### src/rtl/fhn_pkg.sv
// Shared Q3.12 constants and types for the FHN spike detector slice.
package fhn_pkg;

    localparam int unsigned FHN_DATA_W = 16;
    localparam int unsigned FHN_FRAC   = 12;
    localparam int          FHN_ONE    = 4096;
    localparam int unsigned FHN_TS_W   = 32;
    localparam int unsigned FHN_ISI_W  = 16;

    typedef enum logic [1:0] {
        IDLE,
        ARMED,
        REFRAC
    } det_state_t;

    typedef struct packed {
        logic [FHN_TS_W-1:0]  ts;
        logic [FHN_ISI_W-1:0] isi;
        logic                 first;
    } spike_evt_t;

endpackage

### src/rtl/fhn_spike_detector_if.sv
// Valid/ready event stream carrying timestamped spike events.
interface fhn_spike_detector_if
    import fhn_pkg::*;
#(
    parameter int unsigned TS_W  = FHN_TS_W,
    parameter int unsigned ISI_W = FHN_ISI_W
);
    logic             valid;
    logic             ready;
    logic [TS_W-1:0]  ts;
    logic [ISI_W-1:0] isi;
    logic             first;

    modport master (output valid, ts, isi, first, input ready);
    modport slave  (input valid, ts, isi, first, output ready);
endinterface

### src/rtl/fhn_evt_fifo.sv
// Synchronous show-ahead FIFO; a push while full is dropped unless a pop frees a slot that cycle.
module fhn_evt_fifo #(
    parameter int unsigned WIDTH = 8,
    parameter int unsigned DEPTH = 8
)(
    input  logic             clk,
    input  logic             rst,
    input  logic             push,
    input  logic [WIDTH-1:0] din,
    input  logic             pop,
    output logic [WIDTH-1:0] dout,
    output logic             full,
    output logic             empty,
    output logic             drop
);
    localparam int unsigned AW = (DEPTH > 1) ? $clog2(DEPTH) : 1;

    logic [WIDTH-1:0] mem [DEPTH];
    logic [AW:0]      wr_ptr;
    logic [AW:0]      rd_ptr;
    logic             pop_ok;
    logic             push_ok;

    assign empty   = (wr_ptr == rd_ptr);
    assign full    = (wr_ptr[AW] != rd_ptr[AW]) && (wr_ptr[AW-1:0] == rd_ptr[AW-1:0]);
    assign pop_ok  = pop && !empty;
    assign push_ok = push && (!full || pop_ok);
    assign drop    = push && full && !pop_ok;
    assign dout    = empty ? '0 : mem[rd_ptr[AW-1:0]];

    always_ff @(posedge clk) begin
        if (rst) begin
            wr_ptr <= '0;
            rd_ptr <= '0;
        end else begin
            if (push_ok) wr_ptr <= wr_ptr + 1'b1;
            if (pop_ok)  rd_ptr <= rd_ptr + 1'b1;
        end
    end

    always_ff @(posedge clk) begin
        if (push_ok) mem[wr_ptr[AW-1:0]] <= din;
    end

endmodule

### src/rtl/fhn_spike_detector.sv
// Hysteresis/refractory spike detector on the FHN membrane voltage; queues {ts, isi, first} events.
module fhn_spike_detector
    import fhn_pkg::*;
#(
    parameter int unsigned              DATA_W     = FHN_DATA_W,
    parameter int unsigned              FRAC_BITS  = FHN_FRAC,
    parameter logic signed [DATA_W-1:0] V_TH_HI    = DATA_W'(1) << FRAC_BITS,
    parameter logic signed [DATA_W-1:0] V_TH_LO    = '0,
    parameter int unsigned              REFRAC_CYC = 16,
    parameter int unsigned              TS_W       = FHN_TS_W,
    parameter int unsigned              ISI_W      = FHN_ISI_W,
    parameter int unsigned              FIFO_DEPTH = 8
)(
    input  logic                     clk,
    input  logic                     rst,
    input  logic signed [DATA_W-1:0] v_in,
    input  logic                     v_valid,
    input  logic                     clr_stats,
    output logic                     spike,
    output logic [15:0]              spike_cnt,
    output logic                     overflow,
    fhn_spike_detector_if.master     evt
);
    localparam int unsigned RF_W = (REFRAC_CYC > 1) ? $clog2(REFRAC_CYC) : 1;

    typedef struct packed {
        logic [TS_W-1:0]  ts;
        logic [ISI_W-1:0] isi;
        logic             first;
    } evt_t;

    det_state_t       state;
    det_state_t       state_nxt;
    logic [TS_W-1:0]  ts_ctr;
    logic [ISI_W-1:0] isi_ctr;
    logic             have_prior;
    logic [RF_W-1:0]  rf_ctr;
    logic             spike_det;
    logic             enter_refrac;
    logic             first_evt;
    evt_t             push_evt;
    evt_t             head_evt;
    logic             fifo_full_unused;
    logic             fifo_empty;
    logic             fifo_drop;

    always_ff @(posedge clk) begin
        if (rst) state <= IDLE;
        else     state <= state_nxt;
    end

    always_comb begin
        state_nxt = state;
        case (state)
            IDLE:    if (v_valid && (v_in >= V_TH_HI)) state_nxt = ARMED;
            ARMED:   if (v_valid && (v_in < V_TH_LO))
                         state_nxt = (REFRAC_CYC == 0) ? IDLE : REFRAC;
            REFRAC:  if (v_valid && (rf_ctr == '0)) state_nxt = IDLE;
            default: state_nxt = IDLE;
        endcase
    end

    always_comb begin
        spike_det    = (state == IDLE) && v_valid && (v_in >= V_TH_HI);
        enter_refrac = (state == ARMED) && (state_nxt == REFRAC);
    end

    // A clear coincident with a spike makes that spike the new "first".
    assign first_evt      = !have_prior || clr_stats;
    assign push_evt.ts    = ts_ctr;
    assign push_evt.isi   = first_evt ? '0 : isi_ctr;
    assign push_evt.first = first_evt;

    always_ff @(posedge clk) begin
        if (rst) begin
            ts_ctr     <= '0;
            isi_ctr    <= '0;
            have_prior <= 1'b0;
            rf_ctr     <= '0;
            spike      <= 1'b0;
            spike_cnt  <= '0;
            overflow   <= 1'b0;
        end else begin
            ts_ctr <= ts_ctr + 1'b1;
            spike  <= spike_det;

            if (spike_det)             isi_ctr <= ISI_W'(1);
            else if (isi_ctr != '1)    isi_ctr <= isi_ctr + 1'b1;

            if (spike_det)             have_prior <= 1'b1;
            else if (clr_stats)        have_prior <= 1'b0;

            if (enter_refrac)          rf_ctr <= RF_W'(REFRAC_CYC - 1);
            else if (rf_ctr != '0)     rf_ctr <= rf_ctr - 1'b1;

            if (clr_stats)             spike_cnt <= {15'b0, spike_det};
            else if (spike_det && (spike_cnt != '1)) spike_cnt <= spike_cnt + 1'b1;

            overflow <= fifo_drop || (overflow && !clr_stats);
        end
    end

    fhn_evt_fifo #(
        .WIDTH ($bits(evt_t)),
        .DEPTH (FIFO_DEPTH)
    ) u_fifo (
        .clk   (clk),
        .rst   (rst),
        .push  (spike_det),
        .din   (push_evt),
        .pop   (evt.ready),
        .dout  (head_evt),
        .full  (fifo_full_unused),
        .empty (fifo_empty),
        .drop  (fifo_drop)
    );

    assign evt.valid = !fifo_empty;
    assign evt.ts    = head_evt.ts;
    assign evt.isi   = head_evt.isi;
    assign evt.first = head_evt.first;

endmodule
### src/flat_wrapper.sv
// flat-port wrapper written by rule: the top's interface ports become plain ports
module fhn_spike_detector_flat import fhn_pkg::*;
#(
    parameter int unsigned              DATA_W     = FHN_DATA_W,
    parameter int unsigned              FRAC_BITS  = FHN_FRAC,
    parameter logic signed [DATA_W-1:0] V_TH_HI    = DATA_W'(1) << FRAC_BITS,
    parameter logic signed [DATA_W-1:0] V_TH_LO    = '0,
    parameter int unsigned              REFRAC_CYC = 16,
    parameter int unsigned              TS_W       = FHN_TS_W,
    parameter int unsigned              ISI_W      = FHN_ISI_W,
    parameter int unsigned              FIFO_DEPTH = 8
)
  (clk, rst, v_in, v_valid, clr_stats, spike, spike_cnt, overflow, evt_valid, evt_ts, evt_isi, evt_first, evt_ready);
  fhn_spike_detector_if #(.TS_W(TS_W), .ISI_W(ISI_W)) evt_i ();
  input  logic clk;
  input  logic rst;
  input  logic signed [DATA_W-1:0] v_in;
  input  logic v_valid;
  input  logic clr_stats;
  output logic spike;
  output logic [15:0] spike_cnt;
  output logic overflow;
  output wire logic [$bits(evt_i.valid)-1:0] evt_valid;
  output wire logic [$bits(evt_i.ts)-1:0] evt_ts;
  output wire logic [$bits(evt_i.isi)-1:0] evt_isi;
  output wire logic [$bits(evt_i.first)-1:0] evt_first;
  input wire logic [$bits(evt_i.ready)-1:0] evt_ready;
  assign evt_valid = evt_i.valid;
  assign evt_ts = evt_i.ts;
  assign evt_isi = evt_i.isi;
  assign evt_first = evt_i.first;
  assign evt_i.ready = evt_ready;
  fhn_spike_detector #(.DATA_W(DATA_W), .FRAC_BITS(FRAC_BITS), .V_TH_HI(V_TH_HI), .V_TH_LO(V_TH_LO), .REFRAC_CYC(REFRAC_CYC), .TS_W(TS_W), .ISI_W(ISI_W), .FIFO_DEPTH(FIFO_DEPTH)) u_core (.clk(clk), .rst(rst), .v_in(v_in), .v_valid(v_valid), .clr_stats(clr_stats), .spike(spike), .spike_cnt(spike_cnt), .overflow(overflow), .evt(evt_i));
endmodule
### config.mk
export PLATFORM = asap7
export DESIGN_NAME = fhn_spike_detector_flat
export DESIGN_NICKNAME = d
export VERILOG_FILES = /design/src/rtl/fhn_pkg.sv /design/src/rtl/fhn_spike_detector_if.sv /design/src/rtl/fhn_evt_fifo.sv /design/src/rtl/fhn_spike_detector.sv /design/src/flat_wrapper.sv
export SDC_FILE = /design/constraint.sdc
export NUM_CORES = 1
export LEC_CHECK = 0
export ABC_AREA = 1
export BUFFER_PORTS_ARGS = -buffer_cell BUFx2_ASAP7_75t_R
export CORE_MARGIN = 1
export CORE_UTILIZATION = 50
export CORNER = BC
export DETAILED_ROUTE_END_ITERATION = 12
export PLACE_DENSITY_LB_ADDON = 0.12
export SLEW_MARGIN = 15
export SYNTH_ARGS = -nofsm -noshare
export SYNTH_HDL_FRONTEND = slang
export SYNTH_HIERARCHICAL = 1
export SYNTH_MINIMUM_KEEP_SIZE = 0
export SYNTH_SLANG_ARGS = --single-unit
### constraint.sdc
# times in ps, capacitances in fF
create_clock -name clk -period 230 [get_ports clk]
set_input_delay 46 -clock clk [delete_from_list [all_inputs] [get_ports clk]]
set_output_delay 46 -clock clk [all_outputs]
set_load 0.5 [all_outputs]
-- Word level (Yosys, flattened, before mapping)
Memories as Yosys holds them, arrays and structs flattened. A register that Yosys moved wholly into a read port is not among the register bits.
Cells that the tools add are included.
- add/sub/neg operators: 6
- $lt $le $gt $ge: 2
- equality and inequality tests: 8
- mux-type cells: 18
- reductions and logical operators: 30
- operators by type and width (operator ; count):
    two-way mux 49 bit ; 1
    adder 16 x 1 -> 16 bit (second input constant) ; 2
    adder 32 x 1 -> 32 bit (second input constant) ; 1
    != test 16 bit (second input constant) ; 2
    >= comparator 16 x 14 -> 1 bit (second input constant) ; 1
    less-than comparator 16 x 1 -> 1 bit (second input constant) ; 1
    two-way mux 16 bit ; 1
    logical AND 1 bit ; 13
    adder 4 x 1 -> 4 bit (second input constant) ; 2
    two-way mux 1 bit ; 8
    two-way mux 4 bit ; 2
    nonzero test 2 bit ; 4
    two-way mux 2 bit ; 3
    two-way mux 3 bit ; 2
    case mux 2 bit (3 select lines) ; 1
    zero test 1 bit ; 5
    == test 2 bit (second input constant) ; 2
    == test 4 bit ; 1
    zero test 4 bit ; 1
    nonzero test 4 bit ; 1
    OR reduction 2 bit ; 2
    subtractor 4 x 1 -> 4 bit (second input constant) ; 1
    == test 3 bit ; 1
    logical OR 1 bit ; 3
    3 further kinds ; 3
- bits in registers: 81
- bits in writable memories: 392
- output and inout bits: 68
- logic and storage cells: 77
- memories: 1
- memories (name ; depth ; width ; rd ports ; clocked after Yosys merged registers in ; wr ports ; line ; text):
    u_core.u_fifo.mem ; 8 ; 49 ; 1 ; 1 ; 1 ; fhn_evt_fifo.sv:18 ; logic [WIDTH-1:0] mem [DEPTH];

-- Depth between registers and ports, before layout
Gate-level depths: netlist of run 1.
- depth after elaboration: 7
- mapped depth: 11
- gate-level depth less buffers: 9

-- By module
The synthesis of run 1 kept the hierarchy.
- by module, submodules not included (module ; times used ; cells an instance ; area each (um^2) ; seq. area each (um^2)):
    fhn_evt_fifo ; 1 ; 2677 ; 352.763 ; 117.515
    fhn_spike_detector ; 1 ; 516 ; 62.213 ; 21.287

-- Worst setup path before layout of run 1
No wires, ideal clock.
- path kind: register to output
- start point: register (tool-made name)
- end point: output evt_ts[21]
- arrival time: 176.8 ps
- required time: 184.0 ps
- path slack: 7.2 ps
- cell stages (with the launch flop): 9
- path buffers: 3
- cell sequence: DFFHQNx1 > BUFx2 > INVx1 > BUFx2 > BUFx2 > AO21x1 > AO21x1 > AO21x1 > AOI21x1
- RTL lines (what ; line ; text):
    end: declaration ; flat_wrapper.sv:24 ; output wire logic [$bits(evt_i.ts)-1:0] evt_ts;

==> results_dict.tcl, run 1 <==
set metrics [dict create \
    die_y_um 30.81 \
    nNetsFinal 3335 \
    path_class "register to primary output" \
    status "complete, but fails checks" \
    port_buffers 76 \
    wire_per_inst_um 2.713 \
    p_switching_mw 2.251 \
    finalClockSkew_ps 9.978 \
    ys_types 32 \
    syn-num-nets 3214 \
    relSlewSlack_pct 56.21 \
    maxCapViolCount 0 \
    clock_path_buffers 3 \
    synthToLayoutAreaGrowth_pct 12.91 \
    post-route-min-period_ps 316.6 \
    synthArstFlopShare_pct 0 \
    ys_seq_elements 476 \
    synth_compound_area_share_pct 25.53 \
    grt_setup_unrepaired "yes" \
    synthesis.area_sq_um 415.0 \
    syn_avg_cell_area_sq_um 0.1300 \
    whs_ps 7.121 \
    final_cells 3599 \
    worst_slack_ps -86.64 \
    die_area_sq_um 949.1 \
    end_kind "primary output" \
    power.share.switching_pct 28.70 \
    p_seq_share_pct 43.3 \
    violations "setup timing" \
    clk_latency_ps 79 \
    max_freq_mhz 3158 \
    layout_commonest_cell "AO21x1" \
    dpl.cell_count 3449 \
    hp-class "primary input to register" \
    ir_drop_mv 9.263 \
    core_area_sq_um 823.7 \
    placed_area_sq_um 425.7 \
    clkSinkCount 476 \
    cp.required_ps 184 \
    layout_common_cells "510 x AO21x1, 474 x DFFHQNx1, 384 x INVx1" \
    path_max_fanout 26 \
    cpMostUsedCell "AO21x1" \
    finalPower_mw 7.844 \
    hold_violations 0 \
    tritoncts "built" \
    diodes 0 \
    clk_pin_slew_worst_paths_ps 14 \
    slew_violations 0 \
    crit_slowest_cell "DFFHQNx3" \
    drive_gt1_share_pct 25.47 \
    seq_area_frac_synth_pct 33.45 \
    synthFlopType "DFFHQNx1" \
    yosysWarnings 34 \
    final.setup.tns_ps -4109 \
    finalCritPeriodShare_pct 137.7 \
    power_density_nw_per_um2 16740 \
    setup_violations 89 \
    cp_cell_sequence "BUFx6f > INVx6 > BUFx12f > AO21x1 > AO21x1 > AO21x1 > AOI21x1 > BUFx3" \
    grt_max_degree 50 \
    vias_per_cell 7.643 \
    vias 27510 \
    drt-total-wl_um 9764 \
    grt_usage_pct 11.58 \
    max_slew.worst_pin.slew_ps 140.1 \
    syn_inst 3193 \
    htree_levels 1 \
    comb_power_share_pct 22.8 \
    die_x_um 30.81 \
    cts-root-buf "BUFx8" \
    drc_errors 0 \
    drtAntennaViolNets 0 \
    p_int_mw 5.592 \
    grt_pass1_wl_um 14090 \
    drtIter0Drc 439 \
    firstDrtPassIters 4 \
    cp.arrival_ps 271 \
    max_stage_delay_ps 50 \
    io_pins 89 \
    synth_xor_xnor_area_share_pct 1.054 \
    post-route-cell-area_sq_um 468.5 \
    grt_pass1_vias 25180 \
    synthAdderAreaFrac_pct 0 \
    fp-row-count 106 \
    startpoint_type "register" \
    cts-buffers-inserted 28 \
    power.static_leakage_nw 331.1 \
    synth-simple-area-share_pct 28.69 \
    initial_core_util_pct 50.38 \
    gp_congestion 0.5693 \
    post-dp-hpwl_um 5996 \
    clkPwrFrac_pct 34.0 \
    grt.overflow.total 0 \
    synth_comb_area_leader "simple AND/OR/NAND/NOR gates" \
]
==> power groups by stage <==
stage / logic, mW / clock network, mW / registers, mW
final: 1.78 / 2.66 / 3.39
after global routing: 1.84 / 2.77 / 3.40
after CTS: 1.59 / 2.69 / 3.40
after detailed placement: 1.46 / 0 / 3.50
after global placement: 1.45 / 0 / 3.50
after floorplan: 1.19 / 0 / 3.49
==> registers in the layout, indices dropped and copies added, names as in the netlist, named ones only <==
name,count
u_core/u_fifo/mem,392
u_core/ts_ctr,32
u_core/isi_ctr,16
u_core/spike_cnt,16
u_core/rf_ctr,4
u_core/u_fifo/rd_ptr,4
u_core/u_fifo/wr_ptr,4
u_core/state,2
u_core/have_prior,1
u_core/overflow,1
u_core/spike,1
==> worst max-delay path: cells and delay by family, from the launching register on <==
kind,cells,cell delay [ps]
AO/OA/AOI/OAI,4,63
flip-flops,1,50
buffers and inverters,4,63
==> cells by family (layout without fill, tap and decap cells) <==
family                    count (synthesis)  count (layout)
buffers and inverters                   701             841
xor gates and xnor gates                 27              27
and+or+nand+nor                         950             950
DFF                                     476             476
AOI/OAI and AO/OA                      1039            1039
==> per-stage QoR <==
step,utilization [%],setup WS [ps]
after floorplan,-,7.199
after global placement,51.68,-8.271
after detailed placement,51.68,-7.777
after CTS,54.01,-81.34
after global routing,56.88,-94.80
final,56.88,-86.64
==> layout make-up <==
| type | instances | area, sq um |
|---|---|---|
| timing repair inverter | 1 | 0.1166 |
| clock inverter | 9 | 1.094 |
| fill | 4079 | 355.2 |
| multi-input combinational | 2016 | 236.8 |
| inverter | 403 | 18.06 |
| timing repair buffer | 388 | 54.33 |
| clock buffer | 40 | 11.58 |
| tap | 266 | 7.757 |
| sequential | 476 | 138.8 |
==> final timing paths <==
kind                                          startpoint                        to  slack, ps  depth (start not counted)
worst min-delay path                             v_valid           u_core/state[1]          7                          3
worst max-delay path                            register                evt_ts[15]        -87                          8
worst min register to register  u_core/u_fifo/mem[7][38]  u_core/u_fifo/mem[7][38]         35                          1
worst max register to register   u_core/u_fifo/wr_ptr[2]  u_core/u_fifo/mem[4][44]        -11                          8
==> per-layer routing <==
| metal | global-route usage (%) | wire [um] | vias up |
|---|---|---|---|
| M7 | 0 | 0 | - |
| M5 | 0.9684 | 110 | 0 |
| M6 | 0 | 0 | 0 |
| M2 | 27.79 | 3862 | 15600 |
| M4 | 1.585 | 740 | 93 |
| M1 | - | - | 10490 |
| M3 | 25.32 | 5051 | 1320 |
==> what timing repair did <==
action / CTS / global route
setup endpoints to repair: 50 / 432
setup buffers: 9 / 52
hold buffers: 4 / 0
hold endpoints to repair: 3 / 0
pin swaps: 12 / 84
gates cloned: 14 / 28
gates resized for setup: 85 / 250
==> synthesized netlist by cell type, types with 2 or more instances <==
library cell | instances | area [sq um]
AOI21x1 | 131 | 15.28
AND4x1 | 7 | 0.7144
DFFHQNx1 | 476 | 138.8
NOR3x1 | 4 | 0.6415
BUFx12f | 25 | 6.561
BUFx3 | 19 | 1.662
XOR2x2 | 21 | 3.368
AND2x4 | 2 | 0.2916
AND3x1 | 32 | 2.799
BUFx6f | 29 | 4.228
NOR2x1 | 144 | 12.60
INVx3 | 2 | 0.1458
XNOR2x2 | 3 | 0.4811
NAND2x1 | 197 | 17.23
NAND2x2 | 209 | 30.47
INVx2 | 5 | 0.2916
AND2x2 | 32 | 2.799
INVx1 | 395 | 17.28
NOR2x2 | 16 | 2.333
AO21x1 | 510 | 44.61
OAI21x1 | 365 | 42.57
BUFx2 | 222 | 16.18
BUFx4f | 2 | 0.2333
NAND3x1 | 306 | 49.08
OA21x2 | 30 | 3.062
XNOR2x1 | 3 | 0.5249
No activity file was read; power rests on OpenSTA's default activity.
==> run 2: changes to the inputs <==
Settings changed: SLEW_MARGIN 15 to 10.
Clock period 230 ps to 350 ps, I/O delays scaled along.
==> run 2 against run 1 <==
The run now ends clean. Die area did not move. Clock skew up 0.19 ps. First-iteration DRC count decreased by 13%. Register-to-register slack improved by 59 ps. Clock-buffer cell count is 4 higher. Critical path depth down 1. Highest routed layer unchanged. Power fell by 37%.
==> results_dict.tcl, run 2 (synthesis results as in run 1) <==
set metrics [dict create \
    drtIter0Drc 383 \
    grt.overflow.total 0 \
    layout_common_cells "510 x AO21x1, 470 x DFFHQNx1, 386 x INVx1" \
    post-dp-hpwl_um 5342 \
    vias_per_cell 7.814 \
    dpl.cell_count 3320 \
    path_class "register to primary output" \
    wire_per_inst_um 2.763 \
    slew_violations 0 \
    drc_errors 0 \
    firstDrtPassIters 4 \
    port_buffers 76 \
    die_x_um 30.81 \
    power.static_leakage_nw 280.6 \
    relSlewSlack_pct 23.22 \
    final.fill_count 4222 \
    vias 26620 \
    cp.required_ps 280 \
    max_slew.worst_pin.slew_ps 245.7 \
    final_cells 3407 \
    grt_usage_pct 11.18 \
    worst_slack_ps 3.309 \
    setup_violations 0 \
    hold_violations 0 \
    crit_end "evt_ts[17]" \
    largest_reg_flops 392 \
    post-route-min-period_ps 346.7 \
    io_pins 89 \
    dp_slack_ps 47.48 \
    grt_max_degree 121 \
    nNetsFinal 3142 \
    post-route-cell-area_sq_um 430.0 \
    synthToLayoutAreaGrowth_pct 3.622 \
    regToRegStartpoint "u_core/u_fifo/wr_ptr[1]" \
    utilization_pct 52.20 \
    initial_core_util_pct 50.38 \
    status "complete, no violations" \
    end_kind "primary output" \
    drt-total-wl_um 9412 \
    tritoncts "built" \
    placed_area_sq_um 409.9 \
    cts-buffers-inserted 27 \
    clkSinkCount 476 \
    startpoint_type "register" \
    finalCritPeriodShare_pct 99.05 \
    diodes 0 \
    finalClockSkew_ps 10.17 \
    drive_gt1_share_pct 18.75 \
    maxCapViolCount 0 \
    power_density_nw_per_um2 11440 \
    hp-class "primary input to register" \
    die_y_um 30.81 \
    die_area_sq_um 949.1 \
    cts-root-buf "BUFx8" \
    ir_drop_mv 5.665 \
    htree_levels 1 \
    clk_pin_slew_worst_paths_ps 17 \
    reg2reg_setup_slack_ps 48 \
    grt_pass1_wl_um 13650 \
    r2r_end "u_core/u_fifo/mem[2][34]" \
    clk_latency_ps 78 \
    finalPower_mw 4.921 \
    grt_setup_unrepaired "yes" \
    cp.arrival_ps 277 \
    core_area_sq_um 823.7 \
    clock_path_buffers 3 \
    path_max_fanout 24 \
    gp_congestion 0.5536 \
    grt_pass1_vias 24570 \
    max_freq_mhz 2884 \
    fp-row-count 106 \
    drtAntennaViolNets 0 \
    layout_commonest_cell "AO21x1" \
    reg2regPathDepth 7 \
]
[run 2: cell types whose count changed in the layout (fill, tap and decap cells not counted), moves of 4 or more]
cell	delta
BUFx12f	-58
BUFx2	+22
BUFx3	-89
BUFx4f	-7
BUFx6f	-58
DFFHQNx1	-4
DFFHQNx2	+4
NAND3x1	+44
NAND3x2	-44
NOR2x1	+25
NOR2x2	-25
[run 2: power by group]
part	switching [mW]	internal (mW)	leakage, nW
Combinational	0.594	0.418	194
Clock	0.768	0.908	11.4
Sequential	0.0559	2.18	75.1
Total	1.42	3.50	281
[run 2: worst min path at each step]
stage,endpoint,slack [ps],depth (start not counted),from
2_1_floorplan,u_core/u_fifo/mem[7][10],33,1,u_core/u_fifo/mem[7][10]
3_3_place_gp,u_core/u_fifo/mem[7][6],34,1,u_core/u_fifo/mem[7][6]
3_5_place_dp,u_core/u_fifo/mem[7][13],34,1,u_core/u_fifo/mem[7][13]
4_1_cts,u_core/spike_cnt[0],4,2,rst
5_1_grt,u_core/isi_ctr[0],5,2,rst
6_report,u_core/spike_cnt[0],8,2,rst
[run 2: cell type report]
| cell class | count | area (sq um) | share of cell area, % |
|---|---|---|---|
| clock buffer | 44 | 11.30 | 2.628 |
| clock inverter | 5 | 0.4082 | 0.09494 |
| inverter | 403 | 18.17 | 4.225 |
| multi-input combinational | 2016 | 229.5 | 53.37 |
| sequential | 476 | 138.9 | 32.30 |
| tap | 266 | 7.757 | 1.804 |
| timing repair buffer | 195 | 23.69 | 5.510 |
| timing repair inverter | 2 | 0.3062 | 0.07120 |
[run 2: per-stage QoR]
stage | setup TNS, ps | hold slack, ps
3_3_place_gp | 0 | 34.13
4_1_cts | 0 | 4.340
5_1_grt | -54.64 | 4.919
3_5_place_dp | 0 | 34.46
6_report | 0 | 8.117
2_1_floorplan | 0 | 33.42
[run 2: what timing repair did]
item,in CTS,in global routing
resized for setup,20,72
cloned,0,24
pin swaps,0,30
endpoints found under the setup margin,50,46
hold buffers,0,0
setup buffers,1,13
[run 2: critical path, cell delays in order, from the launching register on]
cell and delay (ps):
DFFHQNx2 51, INVx4 18, BUFx12f 27, AO21x1 19
AO21x1 16, AO21x1 16, AOI21x1 14, BUFx3 16
[run 2: layer usage]
layer	track usage, %	share of wire [%]	up-vias	wire length (um)
M2	27.12	41	15200	3833
M6	0	0	0	0
M7	0	0	-	0
M5	0.8641	1.0	0	98
M1	-	-	10150	-
M3	24.29	51	1189	4809
M4	1.497	7.1	90	669
